File: config.mk
export PLATFORM = ihp-sg13g2
export DESIGN_NAME = dfr_sequencer
export DESIGN_NICKNAME = d
export VERILOG_FILES = /design/src/rtl/dfr_sequencer.sv
export SDC_FILE = /design/constraint.sdc
export NUM_CORES = 2
export LEC_CHECK = 0
export ABC_CLOCK_PERIOD_IN_PS = 4900
export BUFFER_PORTS_ARGS = -buffer_cell sg13g2_buf_2
export CORE_MARGIN = 20
export CORE_UTILIZATION = 57
export CTS_CLUSTER_DIAMETER = 150
export DETAILED_ROUTE_END_ITERATION = 7
export GPL_ROUTABILITY_DRIVEN = 1
export PLACE_DENSITY = 0.8
export SKIP_CTS_REPAIR_TIMING = 1
export SYNTH_ARGS = -nofsm -noshare
export SYNTH_HDL_FRONTEND = slang
export SYNTH_SLANG_ARGS = --single-unit
File: constraint.sdc
create_clock -name clk -period 4.9 [get_ports clk]
set_clock_uncertainty 0.2 [all_clocks]
set_input_delay 0.49 -clock clk [delete_from_list [all_inputs] [get_ports clk]]
set_output_delay 0.49 -clock clk [all_outputs]
set_load 0.02 [all_outputs]
File: src/rtl/dfr_sequencer.sv
// Phase sequencer for the DFR core: walks init/train/test phases, feeds one
// input sample per reservoir step and routes states to memory or the accumulator.
module dfr_sequencer #(
    parameter int VIRTUAL_NODES = 10,
    parameter int DATA_WIDTH    = 32,
    parameter int ADDR_WIDTH    = 16
) (
    input  logic                  clk,
    input  logic                  rst,
    input  logic                  start,
    input  logic [31:0]           num_init_samples,
    input  logic [31:0]           num_train_samples,
    input  logic [31:0]           num_test_samples,
    input  logic [31:0]           num_steps_per_sample,
    output logic                  busy,
    output logic                  done,
    output logic [1:0]            phase,
    output logic                  in_mem_rd,
    output logic [ADDR_WIDTH-1:0] in_mem_addr,
    input  logic [DATA_WIDTH-1:0] in_mem_rdata,
    output logic                  w_mem_rd,
    output logic [ADDR_WIDTH-1:0] w_mem_addr,
    input  logic [DATA_WIDTH-1:0] w_mem_rdata,
    output logic                  res_in_valid,
    output logic [DATA_WIDTH-1:0] res_in_data,
    input  logic                  res_in_ready,
    input  logic                  res_out_valid,
    input  logic [DATA_WIDTH-1:0] res_out_data,
    output logic                  rs_mem_wr,
    output logic [ADDR_WIDTH-1:0] rs_mem_addr,
    output logic [DATA_WIDTH-1:0] rs_mem_wdata,
    output logic                  out_mem_wr,
    output logic [ADDR_WIDTH-1:0] out_mem_addr,
    output logic [DATA_WIDTH-1:0] out_mem_wdata
);

    if (VIRTUAL_NODES < 1) begin : g_bad_nodes
        $error("dfr_sequencer: VIRTUAL_NODES must be at least 1");
    end

    typedef enum logic [2:0] {
        S_IDLE,
        S_FETCH,
        S_ISSUE,
        S_WAIT_RES,
        S_STORE,
        S_WRITE_OUT,
        S_DONE
    } state_t;

    localparam logic [1:0] PH_NONE  = 2'd0;
    localparam logic [1:0] PH_INIT  = 2'd1;
    localparam logic [1:0] PH_TRAIN = 2'd2;
    localparam logic [1:0] PH_TEST  = 2'd3;

    state_t                state_q, state_d;
    logic [1:0]            phase_q;
    logic [31:0]           n_init_q, n_train_q, n_test_q, n_steps_q;
    logic [31:0]           s_q, k_q;
    logic [ADDR_WIDTH-1:0] ia_q, ra_q;
    logic [DATA_WIDTH-1:0] acc_q, sample_q, weight_q, res_q;
    logic                  fresh_q;

    logic [1:0]            first_phase, next_phase;
    logic [31:0]           phase_cnt;
    logic                  last_step, last_sample, sample_end;
    logic [DATA_WIDTH-1:0] prod, cur_sample;

    // Lowest-numbered non-empty phase strictly after 'after'; 0 means none left.
    function automatic logic [1:0] pick_phase(input logic [1:0] after,
                                              input logic [31:0] ni, nt, nx, ns);
        logic [1:0] p;
        p = PH_NONE;
        if (ns != 32'd0) begin
            if (after < PH_TEST  && nx != 32'd0) p = PH_TEST;
            if (after < PH_TRAIN && nt != 32'd0) p = PH_TRAIN;
            if (after < PH_INIT  && ni != 32'd0) p = PH_INIT;
        end
        return p;
    endfunction

    always_comb begin
        first_phase = pick_phase(PH_NONE, num_init_samples, num_train_samples,
                                 num_test_samples, num_steps_per_sample);
        next_phase  = pick_phase(phase_q, n_init_q, n_train_q, n_test_q, n_steps_q);
        case (phase_q)
            PH_INIT:  phase_cnt = n_init_q;
            PH_TRAIN: phase_cnt = n_train_q;
            PH_TEST:  phase_cnt = n_test_q;
            default:  phase_cnt = 32'd0;
        endcase
        last_step   = (s_q == n_steps_q - 32'd1);
        last_sample = (k_q == phase_cnt - 32'd1);
        sample_end  = (state_q == S_STORE && last_step && phase_q != PH_TEST) ||
                      (state_q == S_WRITE_OUT);
        prod        = res_q * weight_q;
        // Read data is only valid in the first ISSUE cycle; afterwards the copy holds it.
        cur_sample  = fresh_q ? in_mem_rdata : sample_q;
    end

    always_ff @(posedge clk) begin
        if (rst) begin
            state_q   <= S_IDLE;
            phase_q   <= PH_NONE;
            n_init_q  <= '0;
            n_train_q <= '0;
            n_test_q  <= '0;
            n_steps_q <= '0;
            s_q       <= '0;
            k_q       <= '0;
            ia_q      <= '0;
            ra_q      <= '0;
            acc_q     <= '0;
            sample_q  <= '0;
            weight_q  <= '0;
            res_q     <= '0;
            fresh_q   <= 1'b0;
        end else begin
            state_q <= state_d;
            fresh_q <= (state_q == S_FETCH);
            case (state_q)
                S_IDLE: begin
                    if (start) begin
                        n_init_q  <= num_init_samples;
                        n_train_q <= num_train_samples;
                        n_test_q  <= num_test_samples;
                        n_steps_q <= num_steps_per_sample;
                        phase_q   <= first_phase;
                        s_q       <= '0;
                        k_q       <= '0;
                        ia_q      <= '0;
                        ra_q      <= '0;
                        acc_q     <= '0;
                    end
                end
                S_ISSUE: begin
                    if (fresh_q) begin
                        sample_q <= in_mem_rdata;
                        weight_q <= w_mem_rdata;
                    end
                end
                S_WAIT_RES: begin
                    if (res_out_valid) res_q <= res_out_data;
                end
                S_STORE: begin
                    ia_q <= ia_q + 1'b1;
                    if (phase_q == PH_TRAIN) ra_q <= ra_q + 1'b1;
                    if (phase_q == PH_TEST) acc_q <= acc_q + prod;
                    s_q <= last_step ? 32'd0 : s_q + 32'd1;
                end
                S_WRITE_OUT: acc_q <= '0;
                default: ;
            endcase
            if (sample_end) begin
                if (last_sample) begin
                    k_q     <= '0;
                    phase_q <= next_phase;
                end else begin
                    k_q <= k_q + 32'd1;
                end
            end
        end
    end

    always_comb begin
        state_d       = state_q;
        busy          = (state_q != S_IDLE);
        done          = 1'b0;
        phase         = phase_q;
        in_mem_rd     = 1'b0;
        in_mem_addr   = '0;
        w_mem_rd      = 1'b0;
        w_mem_addr    = '0;
        res_in_valid  = 1'b0;
        res_in_data   = '0;
        rs_mem_wr     = 1'b0;
        rs_mem_addr   = '0;
        rs_mem_wdata  = '0;
        out_mem_wr    = 1'b0;
        out_mem_addr  = '0;
        out_mem_wdata = '0;
        case (state_q)
            S_IDLE: begin
                if (start) state_d = (first_phase != PH_NONE) ? S_FETCH : S_DONE;
            end
            S_FETCH: begin
                in_mem_rd   = 1'b1;
                in_mem_addr = ia_q;
                if (phase_q == PH_TEST) begin
                    w_mem_rd   = 1'b1;
                    w_mem_addr = s_q[ADDR_WIDTH-1:0];
                end
                state_d = S_ISSUE;
            end
            S_ISSUE: begin
                res_in_valid = 1'b1;
                res_in_data  = cur_sample;
                if (res_in_ready) state_d = S_WAIT_RES;
            end
            S_WAIT_RES: begin
                if (res_out_valid) state_d = S_STORE;
            end
            S_STORE: begin
                if (phase_q == PH_TRAIN) begin
                    rs_mem_wr    = 1'b1;
                    rs_mem_addr  = ra_q;
                    rs_mem_wdata = res_q;
                end
                if (!last_step)              state_d = S_FETCH;
                else if (phase_q == PH_TEST) state_d = S_WRITE_OUT;
                else if (!last_sample)       state_d = S_FETCH;
                else                         state_d = (next_phase != PH_NONE) ? S_FETCH : S_DONE;
            end
            S_WRITE_OUT: begin
                out_mem_wr    = 1'b1;
                out_mem_addr  = k_q[ADDR_WIDTH-1:0];
                out_mem_wdata = acc_q;
                if (!last_sample) state_d = S_FETCH;
                else              state_d = (next_phase != PH_NONE) ? S_FETCH : S_DONE;
            end
            S_DONE: begin
                done    = 1'b1;
                state_d = S_IDLE;
            end
            default: state_d = S_IDLE;
        endcase
    end

endmodule

==> flow_metrics.tcl <==
set metrics [dict create \
    status "completed" \
    finalSetupViolCount 0 \
    dpl_cell_area_um2 81000 \
    ys_warn_count 1 \
    route.final.wire_length_um 179000 \
    grt_max_degree 9 \
    firstDrtPassIters 5 \
    worstSetupEndpointType "register" \
    die_y_um 407 \
    port_buffers 397 \
    cp_common_cell "o21ai_1" \
    cts_buffers 56 \
    finalHoldViolations 0 \
    p_per_area_nw_per_um2 101 \
    clk_latency_ns 0.30 \
    rsz0062_at_grt "true" \
    multi_input_area_um2 52700 \
    grt_pass1_vias 40300 \
    drv_fanout 0 \
    grt_overflow_total 0 \
    antenna_left 0 \
    cp.required_ns 4.86 \
    cpPeakStageDelay_ns 0.26 \
    r2r_cells 39 \
    cts_sinks 358 \
    cts_tree "built" \
    ios 398 \
    ir_drop_v 0.00505 \
    wl_per_cell_um 24.7 \
    drive_above_1_share_pct 9.97 \
    cap_violations 0 \
    slew_violations 0 \
    taps 0 \
    finalCriticalPeriod_ns 4.89 \
    antenna_found_initial 0 \
    rows 96 \
    r2r-end "acc_q[31]$_SDFFE_PP0P_" \
    reg2reg_from "weight_q[2]$_SDFFE_PP0P_" \
    regArea_um2 17600 \
    vias 43200 \
    clk_path_buf_depth 3 \
    hpwl_um 147000 \
    design.die.area_um2 165000 \
    critPathKind "register to register" \
    nNetsFinal 7475 \
    synth_ff_type "dfrbpq_1" \
    place.gp.congestion 0.587 \
    die_w_um 407 \
    htreeDepth 3 \
    syn_inst 6288 \
    core-area_um2 133000 \
    cp-start-kind "register" \
    yosysUniqueCellTypes 40 \
    start_util_pct 57.7 \
    p_leak_uw 3.35 \
    area_delta_synth_final_pct 12.3 \
    rrSetupSlack_ns 0.005 \
    min_period_over_period_pct 99.9 \
    cts_root_buf "buf_16" \
    worst_hold_path_type "register to register" \
    grt_pass1_wl_um 267000 \
    grt.total_usage_pct 13.2 \
    fillers 7097 \
    vias_per_cell 5.96 \
    slew_headroom_pct 59.2 \
    crit_path_start "weight_q[2]$_SDFFE_PP0P_" \
    crit_fanout 7 \
    drc 0 \
    worstSetupEndpoint "acc_q[31]$_SDFFE_PP0P_" \
    syn-cell-area_um2 76700 \
    drtIter0Drc 2734 \
    max_freq_mhz 204 \
    yosysSeqAreaShare_pct 22.9 \
    syn_area_per_cell_um2 12.2 \
    crit_slowest_cell "dfrbpq_2" \
    ys_ff_latch 358 \
    stdcell_area_um2 86100 \
    finalSetupTns_ns 0 \
    arrival_ns 4.86 \
    worst_pin_slew_ns 1.02 \
    clk_pin_slew_worst_paths_ns 0.03 \
]
==> kinds of logic (layout without fill, tap and decap cells) <==
logic type / count (synthesis) / count (layout) / share of synthesized area, %
and+or+nand+nor: 2841 / 2841 / 30.7
xor gates and xnor gates: 1153 / 1153 / 21.8
AOI/OAI and AO/OA: 1133 / 1133 / 14.4
buffers and inverters: 747 / 1352 / 8.90
DFF: 358 / 358 / 22.9
muxes: 55 / 55 / 1.30
other: 1 / 359 / 0.00947
==> cell usage in the layout (no fill, tap or decap), types with 13 or more instances in the layout <==
cell type,netlist,layout
or3_1,17,16
buf_1,426,648
and2_1,290,288
mux2_1,55,52
buf_16,0,58
inv_1,112,112
nor2_2,10,13
buf_2,70,488
buf_4,87,18
nor2_1,465,462
and3_1,34,34
a21oi_2,8,22
dfrbpq_2,0,21
a22oi_1,125,125
nor4_1,88,78
nor4_2,5,15
xnor2_1,845,845
and4_1,19,17
nand3b_1,21,21
nor2b_1,111,110
a21oi_1,519,505
nor3_1,67,58
nand2_1,1256,1236
a21o_1,78,74
buf_8,52,24
a221oi_1,36,36
tiehi,1,358
or2_1,141,141
nand2b_1,95,93
nand4_1,79,79
o21ai_1,367,367
nand2_2,4,24
dfrbpq_1,358,337
nand3_1,116,116
xor2_1,308,308
==> layout make-up <==
| class | instances | area share, % |
|---|---|---|
| clock buffer | 58 | 3.06 |
| clock inverter | 4 | 0.0422 |
| tie | 358 | 3.02 |
| timing repair buffer | 1178 | 11.6 |
| sequential | 358 | 20.4 |
| multi-input combinational | 5182 | 61.2 |
| antenna | 1 | 0.00632 |
| inverter | 112 | 0.708 |
==> cells in the mapped netlist (79+ instances only) <==
cell type  number  area [um^2]
o21ai_1       367         3330
nand2b_1       95          862
nor2b_1       111         1010
nand3_1       116         1050
buf_4          87         1260
buf_1         426         3090
nand2_1      1256         9120
nor2_1        465         3370
dfrbpq_1      358        17500
nor4_1         88          958
xnor2_1       845        12300
or2_1         141         1280
inv_1         112          610
nand4_1        79          860
xor2_1        308         4470
a22oi_1       125         1360
a21oi_1       519         4710
and2_1        290         2630
==> power by group <==
group / total, uW / switching [uW] / internal (uW)
combinational: 1620 / 1010 / 608
clock: 2690 / 957 / 1730
sequential: 4420 / 152 / 4270
total: 8730 / 2120 / 6610
==> routing by layer <==
layer   track usage [%]  share of wire (%)  up-vias  routed length [um]
Metal5                0               0.15        -                 275
Metal4            0.688                6.0       32               10700
Metal3             21.4                 43     1619               77700
Metal2             32.0                 51    19300               90500
Metal1                -                  -    22200                   -
==> per-stage QoR <==
stage | utilization [%] | cells | worst slack, ns | hold WS, ns | power [uW]
floorplan | - | 6645 | 0.185 | 0.0755 | 5580
global placement | 60.9 | 6954 | -0.0893 | 0.0842 | 5960
detailed placement | 60.9 | 6954 | -0.180 | 0.0910 | 6010
CTS | 63.0 | 7016 | -0.209 | 0.0784 | 8680
global route | 64.8 | 7250 | -0.318 | 0.0840 | 9050
finish | 64.8 | 7251 | 0.00533 | 0.0958 | 8730
==> how the worst min path moves through the flow <==
stage	depth (start not counted)	to	slack, ns	from
global route	3	res_q[25]$_SDFFE_PP0P_	0.08	res_out_data[25]
CTS	3	res_q[21]$_SDFFE_PP0P_	0.08	res_out_data[21]
global placement	2	sample_q[28]$_SDFFE_PP0P_	0.08	sample_q[28]$_SDFFE_PP0P_
detailed placement	2	sample_q[28]$_SDFFE_PP0P_	0.09	sample_q[28]$_SDFFE_PP0P_
floorplan	2	sample_q[0]$_SDFFE_PP0P_	0.08	sample_q[0]$_SDFFE_PP0P_
finish	2	sample_q[15]$_SDFFE_PP0P_	0.1	sample_q[15]$_SDFFE_PP0P_
==> critical path, delay by kind of cell, from the launching register on <==
family                    cells  cell delay, ns
xor gates and xnor gates      1            0.08
buffers and inverters        10            1.01
DFF                           1            0.26
and+or+nand+nor               6            0.55
AOI/OAI and AO/OA            22            2.68
(Power assumes the default switching activity.)
